File: src/rtl/alu8_sched_pkg.sv
// Shared types for the alu8_sched scheduler: opcodes, FSM states, ALU control word.
package alu8_sched_pkg;

    localparam int DATA_W = 8;

    typedef enum logic [2:0] {
        OP_AND  = 3'b000,
        OP_OR   = 3'b001,
        OP_ADD  = 3'b010,
        OP_SUB  = 3'b011,
        OP_SLT  = 3'b100,
        OP_NOR  = 3'b101,
        OP_NAND = 3'b110,
        OP_RSVD = 3'b111
    } alu_op_e;

    typedef enum logic [1:0] {
        IDLE = 2'd0,
        EXEC = 2'd1,
        RESP = 2'd2
    } sched_state_e;

    typedef struct packed {
        logic       ainvert;
        logic       binvert;
        logic [1:0] op;
    } alu_ctrl_t;

endpackage

File: src/rtl/ALU_8bit.sv
// 8-bit ripple-carry ALU: AND/OR/ADD/SLT on optionally inverted operands.
// Carry-in equals binvert; SLT uses sign xor overflow so it stays correct across overflow.
module ALU_8bit (
    input  logic [7:0] a,
    input  logic [7:0] b,
    input  logic       ainvert,
    input  logic       binvert,
    input  logic [1:0] op,
    output logic [7:0] result,
    output logic       zero,
    output logic       overflow
);
    logic [7:0] ax;
    logic [7:0] bx;
    logic [7:0] sum;
    logic [8:0] carry;
    logic       set;

    always_comb begin
        ax       = a ^ {8{ainvert}};
        bx       = b ^ {8{binvert}};
        carry    = '0;
        sum      = '0;
        carry[0] = binvert;
        for (int i = 0; i < 8; i++) begin
            sum[i]     = ax[i] ^ bx[i] ^ carry[i];
            carry[i+1] = (ax[i] & bx[i]) | (ax[i] & carry[i]) | (bx[i] & carry[i]);
        end
        overflow = carry[7] ^ carry[8];
        set      = sum[7] ^ overflow;
        case (op)
            2'b00:   result = ax & bx;
            2'b01:   result = ax | bx;
            2'b10:   result = sum;
            default: result = {7'b0, set};
        endcase
        zero = (result == 8'h00);
    end

endmodule

File: src/rtl/alu8_op_decode.sv
// Opcode to ALU control decode, with arithmetic and reserved-opcode flags.
module alu8_op_decode
    import alu8_sched_pkg::*;
(
    input  alu_op_e   op,
    output alu_ctrl_t ctrl,
    output logic      is_arith,
    output logic      is_rsvd
);
    always_comb begin
        ctrl     = '0;
        is_arith = 1'b0;
        is_rsvd  = 1'b0;
        case (op)
            OP_AND:  ctrl = '{ainvert: 1'b0, binvert: 1'b0, op: 2'b00};
            OP_OR:   ctrl = '{ainvert: 1'b0, binvert: 1'b0, op: 2'b01};
            OP_ADD: begin
                ctrl     = '{ainvert: 1'b0, binvert: 1'b0, op: 2'b10};
                is_arith = 1'b1;
            end
            OP_SUB: begin
                ctrl     = '{ainvert: 1'b0, binvert: 1'b1, op: 2'b10};
                is_arith = 1'b1;
            end
            OP_SLT:  ctrl = '{ainvert: 1'b0, binvert: 1'b1, op: 2'b11};
            OP_NOR:  ctrl = '{ainvert: 1'b1, binvert: 1'b1, op: 2'b00};
            OP_NAND: ctrl = '{ainvert: 1'b1, binvert: 1'b1, op: 2'b01};
            default: is_rsvd = 1'b1;
        endcase
    end

endmodule

File: src/rtl/alu8_sched.sv
// Two-requester scheduler in front of a single ALU_8bit instance.
// Define ALU8_SCHED_RR_EN for round-robin arbitration; fixed priority (req 0 wins) otherwise.
module alu8_sched
    import alu8_sched_pkg::*;
#(
    parameter int NREQ  = 2,
    parameter int CNT_W = 16
) (
    input  logic              clk,
    input  logic              rst_n,
    input  logic [NREQ-1:0]   req_valid,
    output logic [NREQ-1:0]   req_ready,
    input  logic [2:0]        req_op0,
    input  logic [2:0]        req_op1,
    input  logic [DATA_W-1:0] req_a0,
    input  logic [DATA_W-1:0] req_b0,
    input  logic [DATA_W-1:0] req_a1,
    input  logic [DATA_W-1:0] req_b1,
    output logic              rsp_valid,
    input  logic              rsp_ready,
    output logic              rsp_id,
    output logic [DATA_W-1:0] rsp_result,
    output logic              rsp_zero,
    output logic              rsp_ovf,
    output logic              rsp_err,
    output logic              busy,
    output logic [CNT_W-1:0]  ops_done
);
    sched_state_e state, state_nxt;
    logic [NREQ-1:0]          grant;
    logic                     sel_id;
    alu_ctrl_t                sel_ctrl;
    logic                     sel_arith;
    logic                     sel_rsvd;

    alu_ctrl_t                ctrl_p0;
    logic                     arith_p0;
    logic                     rsvd_p0;
    logic                     id_p0;
    logic signed [DATA_W-1:0] a_p0;
    logic signed [DATA_W-1:0] b_p0;

    logic [DATA_W-1:0]        alu_result;
    logic                     alu_zero;
    logic                     alu_ovf;

    function automatic logic [CNT_W-1:0] sat_inc(input logic [CNT_W-1:0] v);
        return (&v) ? v : v + 1'b1;
    endfunction

`ifdef ALU8_SCHED_RR_EN
    // prio names the requester that wins a tie; it flips away from each grantee.
    logic prio;

    always_comb begin
        grant = '0;
        if (req_valid[prio])
            grant[prio] = 1'b1;
        else if (req_valid[~prio])
            grant[~prio] = 1'b1;
    end

    always_ff @(posedge clk) begin
        if (!rst_n)
            prio <= 1'b0;
        else if (|req_ready)
            prio <= ~sel_id;
    end
`else
    always_comb begin
        grant    = '0;
        grant[0] = req_valid[0];
        grant[1] = req_valid[1] & ~req_valid[0];
    end
`endif

    assign req_ready = (rst_n && state == IDLE) ? grant : '0;
    assign sel_id    = grant[1];
    assign rsp_valid = (state == RESP);
    assign busy      = (state != IDLE);

    alu8_op_decode u_decode (
        .op       (alu_op_e'(sel_id ? req_op1 : req_op0)),
        .ctrl     (sel_ctrl),
        .is_arith (sel_arith),
        .is_rsvd  (sel_rsvd)
    );

    always_comb begin
        state_nxt = state;
        case (state)
            IDLE:    if (|req_ready) state_nxt = EXEC;
            EXEC:    state_nxt = RESP;
            RESP:    if (rsp_ready) state_nxt = IDLE;
            default: state_nxt = IDLE;
        endcase
    end

    always_ff @(posedge clk) begin
        if (!rst_n)
            state <= IDLE;
        else
            state <= state_nxt;
    end

    // p0: operands and decoded controls latched on request handshake
    always_ff @(posedge clk) begin
        if (|req_ready) begin
            ctrl_p0  <= sel_ctrl;
            arith_p0 <= sel_arith;
            rsvd_p0  <= sel_rsvd;
            id_p0    <= sel_id;
            a_p0     <= sel_id ? req_a1 : req_a0;
            b_p0     <= sel_id ? req_b1 : req_b0;
        end
    end

    ALU_8bit u_alu (
        .a        (a_p0),
        .b        (b_p0),
        .ainvert  (ctrl_p0.ainvert),
        .binvert  (ctrl_p0.binvert),
        .op       (ctrl_p0.op),
        .result   (alu_result),
        .zero     (alu_zero),
        .overflow (alu_ovf)
    );

    // p1: response registers captured at the end of EXEC
    always_ff @(posedge clk) begin
        if (!rst_n) begin
            rsp_id     <= 1'b0;
            rsp_result <= '0;
            rsp_zero   <= 1'b0;
            rsp_ovf    <= 1'b0;
            rsp_err    <= 1'b0;
        end else if (state == EXEC) begin
            rsp_id     <= id_p0;
            rsp_result <= rsvd_p0 ? '0 : alu_result;
            rsp_zero   <= rsvd_p0 ? 1'b1 : alu_zero;
            rsp_ovf    <= alu_ovf & arith_p0 & ~rsvd_p0;
            rsp_err    <= rsvd_p0;
        end
    end

    always_ff @(posedge clk) begin
        if (!rst_n)
            ops_done <= '0;
        else if (state == RESP && rsp_ready)
            ops_done <= sat_inc(ops_done);
    end

endmodule

File: config.mk
export PLATFORM = ihp-sg13g2
export DESIGN_NAME = alu8_sched
export DESIGN_NICKNAME = d
export VERILOG_FILES = /design/src/rtl/alu8_sched_pkg.sv /design/src/rtl/ALU_8bit.sv /design/src/rtl/alu8_op_decode.sv /design/src/rtl/alu8_sched.sv
export SDC_FILE = /design/constraint.sdc
export NUM_CORES = 1
export LEC_CHECK = 0
export ABC_AREA = 1
export ABC_CLOCK_PERIOD_IN_PS = 1400
export BUFFER_PORTS_ARGS = -buffer_cell sg13g2_buf_2
export CAP_MARGIN = 0
export CORE_MARGIN = 18
export CORE_UTILIZATION = 50
export CTS_CLUSTER_SIZE = 6
export DETAILED_ROUTE_END_ITERATION = 10
export PLACE_DENSITY_LB_ADDON = 0.05
export SKIP_CTS_REPAIR_TIMING = 1
export SYNTH_ARGS = -nofsm -noshare
export SYNTH_HDL_FRONTEND = slang
export SYNTH_SLANG_ARGS = --single-unit
File: constraint.sdc
create_clock -name clk -period 1.4 [get_ports clk]
set_clock_uncertainty 0.05 [all_clocks]
set_input_delay 0.28 -clock clk [delete_from_list [all_inputs] [get_ports clk]]
set_output_delay 0.28 -clock clk [all_outputs]
set_load 0.01 [all_outputs]
File: ihp-sg13g2_excerpts/config.mk
# Excerpt of ihp-sg13g2/config.mk
# A value set with ?= is a default, which the design's own settings replace.
export DONT_USE_CELLS += \
sg13g2_lgcp_1 \
sg13g2_sighold \
sg13g2_slgcp_1 \
sg13g2_dfrbp_2
export CORE_MARGIN ?= 17.5
export PLACE_DENSITY ?= 0.65
export MIN_ROUTING_LAYER    ?= Metal2
export MAX_ROUTING_LAYER    ?= Metal5
File: ihp-sg13g2_excerpts/tech.lef
# Excerpt of ihp-sg13g2/lef/sg13g2_tech.lef
LAYER Metal1
  TYPE ROUTING ;
  DIRECTION HORIZONTAL ;
  PITCH 0.42 ;
  WIDTH 0.16 ;
END Metal1
LAYER Metal2
  TYPE ROUTING ;
  DIRECTION VERTICAL ;
  PITCH 0.48 ;
  WIDTH 0.20 ;
END Metal2
LAYER Metal3
  TYPE ROUTING ;
  DIRECTION HORIZONTAL ;
  PITCH 0.42 ;
  WIDTH 0.20 ;
END Metal3
LAYER Metal4
  TYPE ROUTING ;
  DIRECTION VERTICAL ;
  PITCH 0.48 ;
  WIDTH 0.20 ;
END Metal4
LAYER Metal5
  TYPE ROUTING ;
  DIRECTION HORIZONTAL ;
  PITCH 0.42 ;
  WIDTH 0.20 ;
END Metal5
# Excerpt of ihp-sg13g2/lef/sg13g2_stdcell.lef
SITE CoreSite
  CLASS CORE ;
  SIZE 0.48 BY 3.78 ;
END CoreSite
File: ihp-sg13g2_excerpts/setRC.tcl
# Excerpt of ihp-sg13g2/setRC.tcl
# Resistance in kohm and capacitance in pF, per um of wire. Final timing uses extracted values instead.
set_layer_rc -layer Metal2 -resistance 2.53519E-03 -capacitance 1.69121E-04
set_layer_rc -layer Metal3 -resistance 1.54329E-03 -capacitance 1.82832E-04
set_layer_rc -layer Metal4 -resistance 6.31424E-04 -capacitance 1.66454E-04
set_layer_rc -layer Metal5 -resistance 6.84051E-04 -capacitance 8.57431E-05
set_wire_rc -signal -resistance 2.07259E-03 -capacitance 1.73072E-04
set_wire_rc -clock -resistance 2.48603E-03 -capacitance 1.44812E-04
File: ihp-sg13g2_excerpts/cells.lib
/* Excerpt of the cell library that the flow read, with its values unchanged. It holds, for a
   selection of cell families, the type with the most instances after synthesis of run 1. Some cells
   of the worst setup path after synthesis of run 1 are included. Some of that path's arcs have
   their delay table, in full. Further tables are examples, with their first few index points only.
   Everything else is left out. */
/* ihp-sg13g2/lib/sg13g2_stdcell_typ_1p20V_25C.lib */
library (sg13g2_stdcell_typ_1p20V_25C) {
  delay_model : table_lookup;
  capacitive_load_unit (1,pf);
  leakage_power_unit : "1pW";
  time_unit : "1ns";
  voltage_unit : "1V";
  nom_temperature : 25;
  nom_voltage : 1.2;
  operating_conditions (sg13g2_stdcell_typ_1p20V_25C) {
    process : 1;
    temperature : 25;
    voltage : 1.2;
  }
  power_lut_template (POWER_7x7ds1) {
    variable_1 : input_transition_time;
    variable_2 : total_output_net_capacitance;
  }
  lu_table_template (TIMING_DELAY_7x7ds1) {
    variable_1 : input_net_transition;
    variable_2 : total_output_net_capacitance;
  }
  power_lut_template (passive_POWER_7x1ds1) {
    variable_1 : input_transition_time;
  }
  cell (sg13g2_dfrbpq_1) {
    area : 48.9888;
    cell_leakage_power : 510.516;
    pin (Q) {
      direction : "output";
      function : "IQ";
    }
    pin (CLK) {
      direction : "input";
      capacitance : 0.00276968;
      internal_power () {
        rise_power (passive_POWER_7x1ds1) {
          index_1 ("0.0186, 0.0966");
          values ( \
            "0.0110468, 0.0106605" \
          );
        }
      }
    }
    pin (D) {
      direction : "input";
      capacitance : 0.00141962;
    }
    pin (RESET_B) {
      direction : "input";
      capacitance : 0.00508666;
    }
    ff (IQ,IQN) {
      clear : "RESET_B'";
      clocked_on : "CLK";
      next_state : "D";
    }
  }
  cell (sg13g2_inv_1) {
    area : 5.4432;
    cell_leakage_power : 63.0032;
    pin (Y) {
      direction : "output";
      function : "!(A)";
    }
    pin (A) {
      direction : "input";
      capacitance : 0.00286745;
    }
  }
  cell (sg13g2_inv_2) {
    area : 7.2576;
    pin (Y) {
      direction : "output";
      function : "!(A)";
      timing () {
        related_pin : "A";
        timing_sense : negative_unate;
        timing_type : combinational;
        cell_fall (TIMING_DELAY_7x7ds1) {
          index_1 ("0.0186, 0.0966, 0.174, 0.3294, 0.6408, 1.263, 2.5074");
          index_2 ("0.001, 0.0468, 0.078, 0.1296, 0.216, 0.36, 0.6");
          values ( \
            "0.0173028, 0.0716669, 0.106156, 0.163123, 0.258475, 0.417396, 0.68226", \
            "0.0342181, 0.117249, 0.15504, 0.213225, 0.308645, 0.46743, 0.732307", \
            "0.0429622, 0.15119, 0.195612, 0.259395, 0.357625, 0.516723, 0.781222", \
            "0.0539328, 0.201876, 0.259013, 0.336465, 0.4471, 0.613105, 0.878538", \
            "0.0687964, 0.27678, 0.354385, 0.456963, 0.594909, 0.787725, 1.07158", \
            "0.0883517, 0.380479, 0.491683, 0.632519, 0.819937, 1.06572, 1.40555", \
            "0.113438, 0.515765, 0.676644, 0.88139, 1.14059, 1.48104, 1.92428" \
          );
        }
      }
    }
    pin (A) {
      direction : "input";
      capacitance : 0.00567488;
    }
  }
  cell (sg13g2_nand2_1) {
    area : 7.2576;
    cell_leakage_power : 81.2456;
    pin (Y) {
      direction : "output";
      function : "!(A*B)";
      internal_power () {
        related_pin : "B";
        rise_power (POWER_7x7ds1) {
          index_1 ("0.0186, 0.0966, 0.174");
          index_2 ("0.001, 0.0234, 0.039");
          values ( \
            "0.00191815, 0.00206323, 0.00203896", \
            "0.00176814, 0.00192937, 0.00193448", \
            "0.00188254, 0.00186873, 0.00190522" \
          );
        }
      }
    }
    pin (A) {
      direction : "input";
      capacitance : 0.00288593;
    }
    pin (B) {
      direction : "input";
      capacitance : 0.00297812;
    }
  }
  cell (sg13g2_nand2_2) {
    area : 10.8864;
    pin (Y) {
      direction : "output";
      function : "!(A*B)";
      timing () {
        related_pin : "A";
        timing_sense : negative_unate;
        timing_type : combinational;
        cell_rise (TIMING_DELAY_7x7ds1) {
          index_1 ("0.0186, 0.0966, 0.174, 0.3294, 0.6408, 1.263, 2.5074");
          index_2 ("0.001, 0.0468, 0.078, 0.1296, 0.216, 0.36, 0.6");
          values ( \
            "0.0204448, 0.0866931, 0.130066, 0.201709, 0.321519, 0.521535, 0.854174", \
            "0.0389719, 0.129352, 0.17423, 0.246253, 0.366263, 0.566894, 0.898911", \
            "0.0479238, 0.162963, 0.213153, 0.287989, 0.408361, 0.608127, 0.94122", \
            "0.0586559, 0.215349, 0.278572, 0.365618, 0.493871, 0.696396, 1.0294", \
            "0.0700427, 0.290943, 0.376267, 0.490198, 0.644725, 0.866484, 1.20814", \
            "0.0791267, 0.387389, 0.510154, 0.665455, 0.870482, 1.14542, 1.53377", \
            "0.0791996, 0.503868, 0.678895, 0.90381, 1.19155, 1.56492, 2.05927" \
          );
        }
      }
    }
    pin (A) {
      direction : "input";
      capacitance : 0.00559162;
    }
    pin (B) {
      direction : "input";
      capacitance : 0.00571313;
    }
  }
  cell (sg13g2_nor2_1) {
    area : 7.2576;
    cell_leakage_power : 82.9235;
    pin (Y) {
      direction : "output";
      function : "!(A+B)";
    }
    pin (A) {
      direction : "input";
      capacitance : 0.00304068;
    }
    pin (B) {
      direction : "input";
      capacitance : 0.00291906;
    }
  }
  cell (sg13g2_nor2b_1) {
    area : 9.072;
    pin (Y) {
      direction : "output";
      function : "!(A+!B_N)";
      timing () {
        related_pin : "B_N";
        timing_sense : positive_unate;
        timing_type : combinational;
        cell_rise (TIMING_DELAY_7x7ds1) {
          index_1 ("0.0186, 0.0966, 0.174, 0.3294, 0.6408, 1.263, 2.5074");
          index_2 ("0.001, 0.0234, 0.039, 0.0648, 0.108, 0.18, 0.3");
          values ( \
            "0.0718906, 0.203199, 0.292994, 0.441362, 0.689935, 1.10338, 1.79305", \
            "0.105429, 0.236985, 0.327056, 0.475574, 0.724119, 1.13847, 1.82787", \
            "0.126989, 0.258726, 0.348764, 0.49739, 0.746092, 1.15988, 1.85035", \
            "0.15766, 0.290193, 0.380441, 0.529099, 0.777586, 1.19165, 1.88131", \
            "0.199678, 0.335331, 0.425212, 0.574097, 0.822785, 1.23694, 1.92687", \
            "0.257633, 0.399417, 0.489182, 0.638048, 0.887326, 1.3009, 1.99071", \
            "0.33249, 0.488753, 0.578974, 0.728364, 0.977157, 1.39116, 2.08124" \
          );
        }
      }
    }
    pin (A) {
      direction : "input";
      capacitance : 0.00292348;
    }
    pin (B_N) {
      direction : "input";
      capacitance : 0.00226593;
    }
  }
  cell (sg13g2_o21ai_1) {
    area : 9.072;
    cell_leakage_power : 126.64;
    pin (Y) {
      direction : "output";
      function : "!((A1+A2)*B1)";
    }
    pin (A1) {
      direction : "input";
      capacitance : 0.00337155;
    }
    pin (A2) {
      direction : "input";
      capacitance : 0.0033406;
    }
    pin (B1) {
      direction : "input";
      capacitance : 0.00320963;
    }
  }
}
Word level (Yosys, flattened, before mapping)
Index checks and enable logic that the tools add are counted.

operators by class
  reduce and logical (&&, ||, !) cells = 13
  equal/unequal tests = 12
  add/sub/neg operators = 1
  mux-type cells = 13
  bitwise operators = 68

operator list
  operator               number
  $and 1x1->1            27
  $mux 8                 3
  $pmux 4 s6             1
  $pmux 8 s3             1
  $xor 1x1->1            18
  $add 16x1->16 const B  1
  $or 1x1->1             16
  $reduce_and 16->1      1
  $xor 8x8->8            2
  $eq 3x3->1 const B     3
  $and 8x8->8            1
  $logic_not 8->1        1
  $or 8x8->8             1
  $reduce_or 7->1        1
  $eq 3x2->1 const B     2
  $mux 2                 3
  $pmux 2 s3             1
  $eq 2x1->1 const B     2
  $eq 2x2->1 const B     2
  $logic_not 2->1        2
  $ne 2x1->1 const B     2
  $reduce_and 2->1       2
  $reduce_or 2->1        2
  $eq 3x1->1 const B     1
  6 further kinds        11

storage, ports and cells
  logic and storage cells = 122
  flip-flop bits (word level) = 53
  output and inout port bits = 32

Logic depth before layout (Yosys ltp)
Gate-level depths: netlist of run 1.

  word-level depth = 30
  gate-level depth with buffers = 18

Cells and area by module
Synthesis of run 1 repeated with hierarchy kept, for this count alone.

unflattened totals
  cells, all modules = 436
  area total of the unflattened synthesis = 6103.3 µm²

by module, submodules not included
  module          cells an instance  instances  area each (µm²)  seq. area each (µm²)
  alu8_sched      283                1          4648.2           2596.4
  ALU_8bit        137                1          1313.6           0.0
  alu8_op_decode  16                 1          141.5            0.0

Worst setup path before layout of run 1
Ideal clock, no wire load.

  path type = register to register
  start point = register ctrl_p0[3] in the netlist's numbering
  end point = register rsp_zero
  arrival time = 1.291 ns
  slack = -0.059 ns
  path buffers = 1
  setup time = 0.117 ns
  data required time = 1.233 ns
  clock period less this slack = 1.459 ns
  cell stages (with the launch flop) = 18
  path through = dfrbpq_1 -> buf_16 -> xor2_1 -> inv_2 -> nand2_2 -> nand2_2 -> nand3_1 -> nand3_1 -> nand2_1 -> nand2b_1 -> nand3_1 -> nand2_2 -> nor2_1 -> nor2b_1 -> nand3_1 -> a21oi_1 -> nand2_1 -> nand2_1

between the ends
  word-level cells in the longest chain between the ends = 30

RTL lines
  element                  line               RTL
  start, declared          alu8_sched.sv:36   alu_ctrl_t ctrl_p0;
  start signal, assigned   alu8_sched.sv:109  ctrl_p0 <= sel_ctrl;
  $xor 8x8->8 *            ALU_8bit.sv:20     ax = a ^ {8{ainvert}};
  $and 1x1->1              ALU_8bit.sv:27     carry[i+1] = (ax[i] & bx[i]) | (ax[i] & carry[i]) | (bx[i] & carry[i]);
  $or 1x1->1 (2 in a row)  ALU_8bit.sv:27
  $and 1x1->1              ALU_8bit.sv:27
  $or 1x1->1 (2 in a row)  ALU_8bit.sv:27
  $and 1x1->1              ALU_8bit.sv:27
  $or 1x1->1 (2 in a row)  ALU_8bit.sv:27
  $and 1x1->1              ALU_8bit.sv:27
  [... 9 more ...]         n/a
  $or 1x1->1 (2 in a row)  ALU_8bit.sv:27
  $and 1x1->1              ALU_8bit.sv:27
  $or 1x1->1 (2 in a row)  ALU_8bit.sv:27
  $xor 1x1->1              ALU_8bit.sv:29     overflow = carry[7] ^ carry[8];
  $xor 1x1->1              ALU_8bit.sv:30     set = sum[7] ^ overflow;
  $pmux 8 s3 *             ALU_8bit.sv:31     case (op)
  $logic_not 8->1 *        ALU_8bit.sv:37     zero = (result == 8'h00);
  $mux 1 *                 alu8_sched.sv:140  rsp_zero <= rsvd_p0 ? 1'b1 : alu_zero;
  end signal, assigned     alu8_sched.sv:140
  end, declared            alu8_sched.sv:23   output logic rsp_zero,

Every way passes the cells marked *; elsewhere a longest branch is shown, timed or not.
A chain may end at the register's enable or synchronous reset.

Final worst setup path of run 1
Same ends and word-level chain as after synthesis.

Cells and area after synthesis of run 1, for the excerpt's cell types
instances and area
  library cell      number  area (µm²)
  nand2_1           71      515.3
  dfrbpq_1          53      2596.4
  o21ai_1           45      408.2
  nor2_1            40      290.3
  inv_1             33      179.6
  nor2b_1           10      90.7
  nand2_2           7       76.2
  inv_2             1       7.3
  other types (19)  152     1549.4
  total             412     5713.5

Worst setup path after synthesis of run 1, arc by arc
Ideal clock, no wire load.

launch
  path type = register to register
  launch clock arrival = 0.0000 ns

arcs
  library cell  arc     transitions  input slew (ns)  fanout  load (pF)  cell delay (ns)
  dfrbpq_1      CLK->Q  rise->rise   0.0000           1       0.0173     0.1948
  buf_16        A->X    rise->rise   0.0798           10      0.0492     0.0952
  xor2_1        A->X    rise->rise   0.0288           2       0.0115     0.1391
  inv_2         A->Y    rise->fall   0.1223           1       0.0055     0.0461
  nand2_2       A->Y    fall->rise   0.0317           6       0.0214     0.0548
  nand2_2       B->Y    rise->fall   0.0594           1       0.0028     0.0503
  nand3_1       A->Y    fall->rise   0.0278           2       0.0058     0.0427
  nand3_1       A->Y    rise->fall   0.0530           3       0.0085     0.1027
  nand2_1       A->Y    fall->rise   0.0980           2       0.0061     0.0634
  nand2b_1      B->Y    rise->fall   0.0530           1       0.0028     0.0564
  nand3_1       A->Y    fall->rise   0.0352           1       0.0057     0.0448
  nand2_2       A->Y    rise->fall   0.0515           2       0.0057     0.0478
  nor2_1        B->Y    fall->rise   0.0356           1       0.0023     0.0482
  nor2b_1       B_N->Y  rise->rise   0.0418           1       0.0029     0.0931
  nand3_1       A->Y    rise->fall   0.0489           1       0.0028     0.0652
  a21oi_1       B1->Y   fall->rise   0.0534           1       0.0029     0.0682
  nand2_1       A->Y    rise->fall   0.0571           1       0.0028     0.0499
  nand2_1       A->Y    fall->rise   0.0362           1       0.0014     0.0287

end of the path
  arrival time = 1.2915 ns
  data required time = 1.2330 ns
  slack = -0.0585 ns

==> results of run 1 <==
[registers in the layout, indices dropped and copies added, names as in the netlist]
name,flops
a_p0,8
arith_p0,1
b_p0,8
ctrl_p0,4
id_p0,1
ops_done,16
rsp_err,1
rsp_id,1
rsp_ovf,1
rsp_result,8
rsp_zero,1
rsvd_p0,1
state,2
[per-layer routing]
layer / vias up / wire length (µm) / track usage [%]
Metal1: 1785 / - / -
Metal2: 1344 / 6213 / 19.53
Metal4: 2 / 180 / 0
Metal5: - / 7 / 0
Metal3: 36 / 5004 / 12.54
[placed cells by master, fill, tap and decap left out, drive strengths merged, types with 3 or more instances in the layout]
| master | instances |
|---|---|
| nor2 | 42 |
| a21oi | 21 |
| nand4 | 4 |
| xnor2 | 5 |
| buf | 181 |
| nand2b | 20 |
| nor2b | 11 |
| tiehi | 53 |
| inv | 37 |
| nor3 | 18 |
| o21ai | 45 |
| dfrbpq | 53 |
| a21o | 5 |
| nand3 | 36 |
| or2 | 3 |
| nand3b | 3 |
| nand2 | 78 |
| xor2 | 14 |
[critical path: stages, from the launching register on]
cell      delay [ns]
dfrbpq_2        0.23
inv_1           0.05
nand2_2         0.03
nand3_1         0.14
nand2_2         0.08
nand2_2         0.04
nand3_1         0.05
nand3_1         0.16
nand2_2         0.07
nand2b_1        0.07
nand3_1         0.06
nand2_2         0.06
nor2_1          0.05
nor2b_1         0.10
nand3_1         0.10
a21oi_2         0.07
nand2_1         0.05
nand2_1         0.03
[through the flow]
step / setup WS, ns / cell area [µm²] / cells / hold slack, ns
floorplan: -0.03246 / 6100 / 464 / 0.2144
global placement: -0.09883 / 7236 / 604 / 0.2395
detailed placement: -0.1566 / 7236 / 604 / 0.2433
CTS: -0.1867 / 7412 / 620 / 0.1975
global route: -0.3734 / 7626 / 634 / 0.1922
finish: -0.1865 / 7626 / 634 / 0.2174
[worst paths after layout]
path | endpoint | startpoint | slack (ns)
worst min-delay path | b_p0[7] | req_b0[7] | 0.22
worst min register to register | a_p0[7] | a_p0[7] | 0.25
worst max-delay path | rsp_zero | ctrl_p0[3] | -0.19
worst max register to register | rsp_zero | ctrl_p0[3] | -0.19
[kinds of logic (layout without fill, tap and decap cells)]
| group | Yosys count | in the layout | synth area share, % |
|---|---|---|---|
| XOR/XNOR | 19 | 19 | 4.827 |
| flip-flops | 53 | 53 | 45.44 |
| AO/OA/AOI/OAI | 73 | 73 | 11.97 |
| AND/OR/NAND/NOR | 218 | 218 | 31.79 |
| other | 1 | 53 | 0.1270 |
| buffers and inverters | 48 | 218 | 5.843 |
[final cells by class]
| class | instances | area, µm² | share of cell area (%) |
|---|---|---|---|
| clock buffer | 13 | 159.7 | 2.094 |
| multi-input combinational | 310 | 2881 | 37.78 |
| timing repair buffer | 168 | 1386 | 18.18 |
| clock inverter | 3 | 16.33 | 0.2141 |
| inverter | 34 | 192.3 | 2.522 |
| tie | 53 | 384.7 | 5.044 |
| sequential | 53 | 2605 | 34.17 |
[power breakdown]
part	total (mW)	switching [mW]	internal, mW
registers	2.43	0.107	2.32
logic	1.77	1.00	0.771
clock network	0.603	0.327	0.276
==> impl_metrics.csv, run 1 <==
group,metric,value,unit
run_status,status,"finished, violations left",
run_status,violations,"setup timing",
yosys,ys_types,27,
timing,min_period,1.587,ns
floorplanning,die_x,142.9,µm
route,vias,3167,
yosys,synth_top_area_share,45.44,%
global_routing,grt_first_pass_wirelength,18.16,mm
floorplanning,coreArea,11280,µm²
timing,drv_slew,0,
floorplanning,io_pins,75,
timing,max_slew.worst_pin.slew,0.3543,ns
yosys,seq_area_frac_synth,45.44,%
route,firstDrtPassIters,6,
power,cellLeakagePower,256.3,nW
floorplanning,taps,0,
timing,relSlewSlack,85.87,%
yosys,yosys-top-cells-area,"dfrbpq_1 (45%), nand2_1 (9.0%), o21ai_1 (7.1%), nand3_1 (5.7%), nor2_1 (5.1%)",
cts,cts_sinks,53,
timing,drv_fanout,0,
layout,fill_cells,630,
critical_path,r2r_cells,17,
floorplanning,die_area,20420,µm²
timing,hold_viol,0,
timing,finalSetupViolCount,10,
timing,timing.final.crit_share,113.3,%
cts,clk_latency,0.23,ns
route,viasPerCell,4.995,
route,ant_nets,0,
critical_path,crit_path_start_kind,"register",
layout,final_nets,672,
route,avgRoutedWirePerCell,17.99,µm
yosys,synthMostInstantiatedCell,"nand2_1",
worst_hold_path,hold_class,"in2reg",
cts,cts_buffer_depth,2,
yosys,synth_flop_cell,"dfrbpq_1",
layout,num_antenna_cells,0,
yosys,syn_inst,412,
power,p_total,4.801,mW
global_routing,antenna_found_initial,0,
yosys,synth.top_cells.by_count,"nand2_1 (71), dfrbpq_1 (53), o21ai_1 (45)",
timing,rsz0062_at_grt,"true",
critical_path,crit_type,"reg2reg",
global_routing,grt_max_degree,9,
critical_path,worstPathMaxFanout,7,
worst_hold_path,hold_path_depth,3,
yosys,synth_seq_cells,53,
placed_design,gp_congestion,0.5272,
cts,cts_tree,"built",
yosys,ys_warn_count,1,
route,drt_wl_total,11.41,mm
yosys,synth_top_area_cell,"dfrbpq_1",
placed_design,io_buffers,74,
placed_design,hpwlAfterDp,9.214,mm
global_routing,grt_util_all_layers,7.825,%
timing,fin_tns_setup,-1.055,ns
timing,worst_slack,-0.1865,ns
route,drcViolationCount,0,
run,cap_violations,0,
cts,root_buffer,"buf_4",
global_routing,grt.overflow.total,0,
floorplanning,std_cell_rows,28,
yosys,syn_area,5714,µm²
critical_path,cp.arrival,1.66,ns
timing,fmax,0.6303,GHz
route,drtIter0Drc,209,
layout,layout-drive-gt1-share,21.61,%
floorplanning,start_util,50.66,%
critical_path,cp-end-kind,"register",
global_routing,grt_pass1_vias,3200,
power,ir_worst_vdd,15430,µV
layout,post-route-util,67.62,%
layout,area_growth_syn_to_layout,33.47,%
cts,clk_pin_slew,0.05,ns
cts,numCtsBuffers,9,
cts,htree_levels,3,
power,p_per_area,629.5,nW/µm²
critical_path,required,1.47,ns
floorplanning,dieHeight,142.9,µm
yosys,avgSynthCellArea,13.87,µm²
(Power assumes the default switching activity.)
==> run 2: changes to the inputs <==
- BUFFER_PORTS_ARGS: -buffer_cell sg13g2_buf_2 -> not set
- CORE_UTILIZATION: 50 -> 57
- DONT_BUFFER_PORTS: not set -> 1
==> run 2 against run 1 <==
Against the previous run: the flow still finishes with violations (setup timing); utilization grew 3.8 points; die area fell by 9.3%; combinational power down 7%; global-route usage is 0.73 points higher; clock power barely moved; critical endpoint unchanged.
==> impl_metrics.csv, run 2 (synthesis gave the netlist of run 1 again) <==
group,metric,value,unit
floorplanning,taps,0,
layout,mostFrequentLayoutCells,"buf_1 (99), nand2_1 (63), tiehi (53)",
timing,rsz0062_at_grt,"true",
critical_path,slowest_delay,0.23,ns
placed_design,dpl_cell_area,6662,µm²
floorplanning,die_area,18530,µm²
cts,root_buffer,"buf_4",
layout,seqCellArea,2604,µm²
timing,drv_slew,0,
cts,htree_levels,3,
layout,layout-drive-gt1-share,10.00,%
run,cap_violations,0,
layout,area_growth_syn_to_layout,22.58,%
layout,finalNonFillerCells,570,
placed_design,gp_congestion,0.5364,
power,ir_worst_vdd,8077,µV
floorplanning,std_cell_rows,26,
placed_design,io_buffers,0,
critical_path,crit_path_start_kind,"register",
global_routing,grt_max_degree,9,
timing,relSlewSlack,90.79,%
global_routing,use_metal4,0,%
route,ant_nets,0,
floorplanning,start_util,58.23,%
placed_design,dp_slack,-0.1681,ns
worst_hold_path,hold_class,"in2reg",
timing,fmax,0.6165,GHz
timing,fin_tns_setup,-1.077,ns
critical_path,crit_type,"reg2reg",
global_routing,top_usage_layer,"Metal2",
timing,finalSetupViolCount,9,
power,p_per_area,669.0,nW/µm²
global_routing,gr-usage-metal3,13.90,%
route,viasPerCell,5.300,
timing,timing.final.crit_share,115.9,%
timing,drv_fanout,0,
global_routing,antenna_found_initial,0,
route,drcViolationCount,0,
route,avgRoutedWirePerCell,19.74,µm
global_routing,grt_first_pass_wirelength,17.65,mm
critical_path,cp-end-kind,"register",
placed_design,hpwlAfterDp,9.167,mm
timing,min_period,1.622,ns
timing,worst_slack,-0.2221,ns
layout,fill_cells,521,
cts,clk_latency,0.23,ns
critical_path,cp.arrival,1.69,ns
cts,cts_buffer_depth,2,
layout,final_nets,608,
layout,multi_input_area,2878,µm²
floorplanning,coreArea,9812,µm²
floorplanning,io_pins,75,
route,drtIter0Drc,159,
route,vias,3021,
critical_path,worstPathMaxFanout,7,
global_routing,grt.overflow.total,0,
cts,clk_pin_slew,0.05,ns
critical_path,crit_top_cell,"nand3_1",
layout,num_antenna_cells,0,
layout,largest_register_ffs,16,
global_routing,use_metal2,21.13,%
critical_path,crit_slowest_cell,"dfrbpq_2",
placed_design,placedCellCount,546,
timing,max_slew.worst_pin.slew,0.2309,ns
layout,post-route-util,71.38,%
global_routing,grt_pass1_vias,3072,
cts,cts_tree,"built",
floorplanning,dieHeight,136.1,µm
cts,cts_sinks,53,
run_status,violations,"setup timing",
critical_path,crit_chain,"buf_2 -> xor2_1 -> nor2_1 -> inv_1 -> nand3_1 -> nand3_1 -> nand3_1 -> nand3_1 -> buf_1 -> nand3_1 -> nand3_1 -> nand2_1 -> nand2_2 -> nand2_1 -> nand2_1",
layout,final_design_area_no_fill,7004,µm²
cts,numCtsBuffers,9,
route,drt_wl_total,11.25,mm
run_status,status,"finished, violations left",
power,cellLeakagePower,198.0,nW
floorplanning,die_x,136.1,µm
critical_path,required,1.47,ns
global_routing,grt_util_all_layers,8.554,%
layout,final_common_cell,"buf_1",
route,firstDrtPassIters,4,
timing,hold_viol,0,
layout,largest-register,"ops_done",
==> run 2: cell count changes in the layout (fill, tap and decap cells not counted), sizes merged <==
| cell | delta |
|---|---|
| buf | -64 |
==> run 2: per-stage QoR <==
step	hold WS, ns	power [mW]
floorplan	0.2144	3.555
global placement	0.2276	3.976
detailed placement	0.2393	4.032
CTS	0.06950	4.638
global route	0.05551	4.998
finish	0.08080	4.685
==> run 2: worst paths after layout <==
| path | start | end | slack (ns) | depth (start not counted) |
|---|---|---|---|---|
| max | ctrl_p0[3] | rsp_zero | -0.22 | 15 |
| min | rst_n | rsp_result[7] | 0.08 | 2 |
| max reg2reg | ctrl_p0[3] | rsp_zero | -0.22 | 15 |
| min reg2reg | id_p0 | rsp_id | 0.25 | 2 |
==> run 2: critical path, delay by kind of cell (launching register included) <==
family	cells	cell delay (ns)
xor gates and xnor gates	1	0.15
DFF	1	0.23
and+or+nand+nor	11	0.81
buffers and inverters	3	0.27
==> run 2: report_power, final <==
part / internal, mW / switching [mW] / total, mW
Sequential: 2.32 / 0.119 / 2.44
Combinational: 0.703 / 0.939 / 1.64
Clock: 0.276 / 0.330 / 0.606
Total: 3.30 / 1.39 / 4.69
==> run 2: cell type report <==
class / instances / area share (%)
tie cells: 53 / 5.492
clock inverters: 3 / 0.2332
clock buffers: 13 / 2.280
repair buffers: 104 / 11.01
flip-flops and latches: 53 / 37.18
multi-input cells: 310 / 41.09
inverters: 34 / 2.720
==> run 2: routing by layer <==
metal,wire [µm],part of all wire [%],up-vias
Metal1,-,-,1657
Metal3,5065,45,34
Metal5,0,0,-
Metal2,6043,54,1330
Metal4,140,1.2,0
==> run 3: changes to the inputs <==
- ABC_AREA: 1 -> not set
- CORE_UTILIZATION: 57 -> 58
- SYNTH_HIERARCHICAL: not set -> 1
==> run 3 against run 2 <==
Against the previous run: the flow still finishes with violations (setup timing); synthesized cell count is 18% higher; combinational power is 100% higher; critical path depth is 1 higher.
==> impl_metrics.csv, run 3 <==
group,metric,value,unit
yosys,seq_area_frac_synth,35.84,%
route,avgRoutedWirePerCell,22.83,µm
yosys,synth_top_area_cell,"dfrbpq_1",
layout,mostFrequentLayoutCells,"buf_1 (120), mux2_1 (54), tiehi (53)",
power,p_per_area,713.4,nW/µm²
run_status,status,"finished, violations left",
timing,drv_slew,0,
yosys,syn_area,7245,µm²
cts,cts_buffer_depth,2,
floorplanning,taps,0,
power,ir_worst_vdd,21300,µV
cts,clk_pin_slew,0.06,ns
worst_hold_path,hold_class,"in2reg",
cts,numCtsBuffers,9,
yosys,synth_seq_cells,53,
yosys,syn_inst,488,
cts,htree_levels,3,
cts,cts_sinks,53,
timing,relSlewSlack,87.71,%
power,p_int,4.179,mW
cts,cts_tree,"built",
timing,fin_tns_setup,-7.111,ns
critical_path,reg2reg_slack,-1.01,ns
timing,finalSetupViolCount,10,
critical_path,cp.arrival,2.46,ns
placed_design,hpwlAfterDp,12.46,mm
route,drt_wl_total,15.68,mm
timing,hold_viol,0,
critical_path,crit_type,"reg2reg",
critical_path,worstReg2RegEnd,"rsp_zero",
placed_design,gp_congestion,0.5604,
critical_path,worstReg2RegStart,"ctrl_p0[2]",
layout,layout-drive-gt1-share,11.79,%
timing,max_slew.worst_pin.slew,0.3081,ns
timing,timing.final.crit_share,172.0,%
yosys,synthMostInstantiatedCell,"mux2_1",
power,pwr-share-clk,9.8,%
yosys,ys_types,36,
layout,largest_register_ffs,16,
timing,hold_slack,0.08309,ns
global_routing,grt_pass1_vias,3984,
yosys,avgSynthCellArea,14.85,µm²
floorplanning,io_pins,75,
cts,root_buffer,"buf_4",
route,vias,4035,
layout,area_growth_syn_to_layout,24.17,%
global_routing,grt_util_all_layers,9.748,%
floorplanning,start_util,59.35,%
run_status,violations,"setup timing",
power,seqPwrFrac,39.0,%
floorplanning,std_cell_rows,29,
route,firstDrtPassIters,4,
worst_hold_path,hold_start,"rst_n",
power,swShare,34.87,%
layout,num_antenna_cells,0,
critical_path,required,1.46,ns
power,combPwrFrac,51.2,%
power,cellLeakagePower,247.8,nW
global_routing,grt.overflow.total,0,
route,drcViolationCount,0,
timing,rsz0062_at_grt,"true",
route,viasPerCell,5.873,
layout,final_nets,725,
critical_path,cp-end-kind,"register",
yosys,ys_warn_count,5,
layout,largest-register,"ops_done",
critical_path,r2r_cells,16,
floorplanning,die_x,147.8,µm
global_routing,grt_first_pass_wirelength,24.80,mm
placed_design,io_buffers,0,
layout,final_common_cell,"buf_1",
critical_path,crit_path_start_kind,"register",
route,ant_nets,0,
route,drtIter0Drc,265,
timing,drv_fanout,0,
run,cap_violations,0,
worst_hold_path,hold_path_depth,1,
power,p_sw,2.238,mW
cts,clk_latency,0.24,ns
yosys,yosys-top-cells-area,"dfrbpq_1 (36%), mux2_1 (14%), nor2_1 (4.5%), o21ai_1 (4.4%), a21oi_1 (4.3%)",
timing,worst_slack,-1.008,ns
floorplanning,die_area,21830,µm²
yosys,synth_top_area_share,35.84,%
yosys,synth_flop_cell,"dfrbpq_1",
global_routing,antenna_found_initial,0,
timing,min_period,2.408,ns
worst_hold_path,hold_path_end,"rsp_id",
yosys,synth.top_cells.by_count,"mux2_1 (54), dfrbpq_1 (53), nor2_1 (45)",
floorplanning,coreArea,12210,µm²
floorplanning,dieHeight,147.8,µm
critical_path,worstPathMaxFanout,8,
global_routing,grt_max_degree,16,
timing,fmax,0.4153,GHz
run 3: cell types whose count changed after synthesis, sizes merged, moves of 13 or more:
cell,delta
a21oi,+13
nand3,-18
mux2,+54
a22oi,+13
and2,+16
buf,+13
nand2,-52
run 3: stage by stage:
| stage | worst slack (ns) | cells | instance area (µm²) | power [mW] | util, % |
|---|---|---|---|---|---|
| 2_1_floorplan | -0.6351 | 540 | 7653 | 4.442 | - |
| 3_3_place_gp | -0.8430 | 651 | 8526 | 5.350 | 69.84 |
| 3_5_place_dp | -0.9480 | 651 | 8526 | 5.465 | 69.84 |
| 4_1_cts | -1.020 | 667 | 8702 | 6.102 | 71.28 |
| 5_1_grt | -1.180 | 687 | 8996 | 6.837 | 73.69 |
| 6_report | -1.008 | 687 | 8996 | 6.417 | 73.69 |
run 3: power groups by stage:
stage               logic, mW  clock network, mW  registers, mW
detailed placement       2.93                  0           2.53
CTS                      2.95              0.648           2.50
global placement         2.82                  0           2.53
finish                   3.28              0.630           2.50
global route             3.61              0.702           2.53
floorplan                1.98                  0           2.46
run 3: routing by layer:
layer,vias up,wire (µm),GRT usage [%]
Metal2,1794,8321,24.47
Metal1,2101,-,-
Metal3,138,6585,15.18
Metal4,2,765,0.5106
Metal5,-,8,0
run 3: cell type report:
cell class                 count  area [µm²]
inverter                      33       190.5
clock buffer                  13       159.7
fill                         589        3211
tie                           53       384.7
sequential                    53        2605
clock inverter                 3       16.33
timing repair buffer         158        1370
multi-input combinational    374        4269
run 3: critical path, cell delays in order, from the launching register on:
cell	delay [ns]
dfrbpq_2	0.25
buf_2	0.10
nand2b_1	0.10
a21oi_1	0.05
o21ai_1	0.15
nand4_1	0.19
buf_2	0.15
a21oi_2	0.09
o21ai_1	0.07
nand3_1	0.06
buf_4	0.10
mux2_1	0.16
a221oi_1	0.24
nand4_1	0.16
nor4_2	0.17
nor3_2	0.08
nor3_2	0.10
run 3: worst max-delay path by stage:
stage,from,endpoint,slack [ns],cells past startpoint
detailed placement,a_p0[0],rsp_zero,-0.95,14
finish,ctrl_p0[2],rsp_zero,-1.01,16
floorplan,ctrl_p0[2],rsp_result[7],-0.64,17
CTS,a_p0[0],rsp_zero,-1.02,14
global route,ctrl_p0[2],rsp_zero,-1.18,16
global placement,a_p0[0],rsp_zero,-0.84,14
run 3: cells by family after synthesis:
| kind of cell | after synthesis | synth area share (%) |
|---|---|---|
| compound gates | 105 | 14.82 |
| xor+xnor | 25 | 5.009 |
| buf+inv | 60 | 6.312 |
| flops | 53 | 35.84 |
| mux | 55 | 14.05 |
| other cells | 1 | 0.1002 |
| simple gates | 189 | 23.87 |
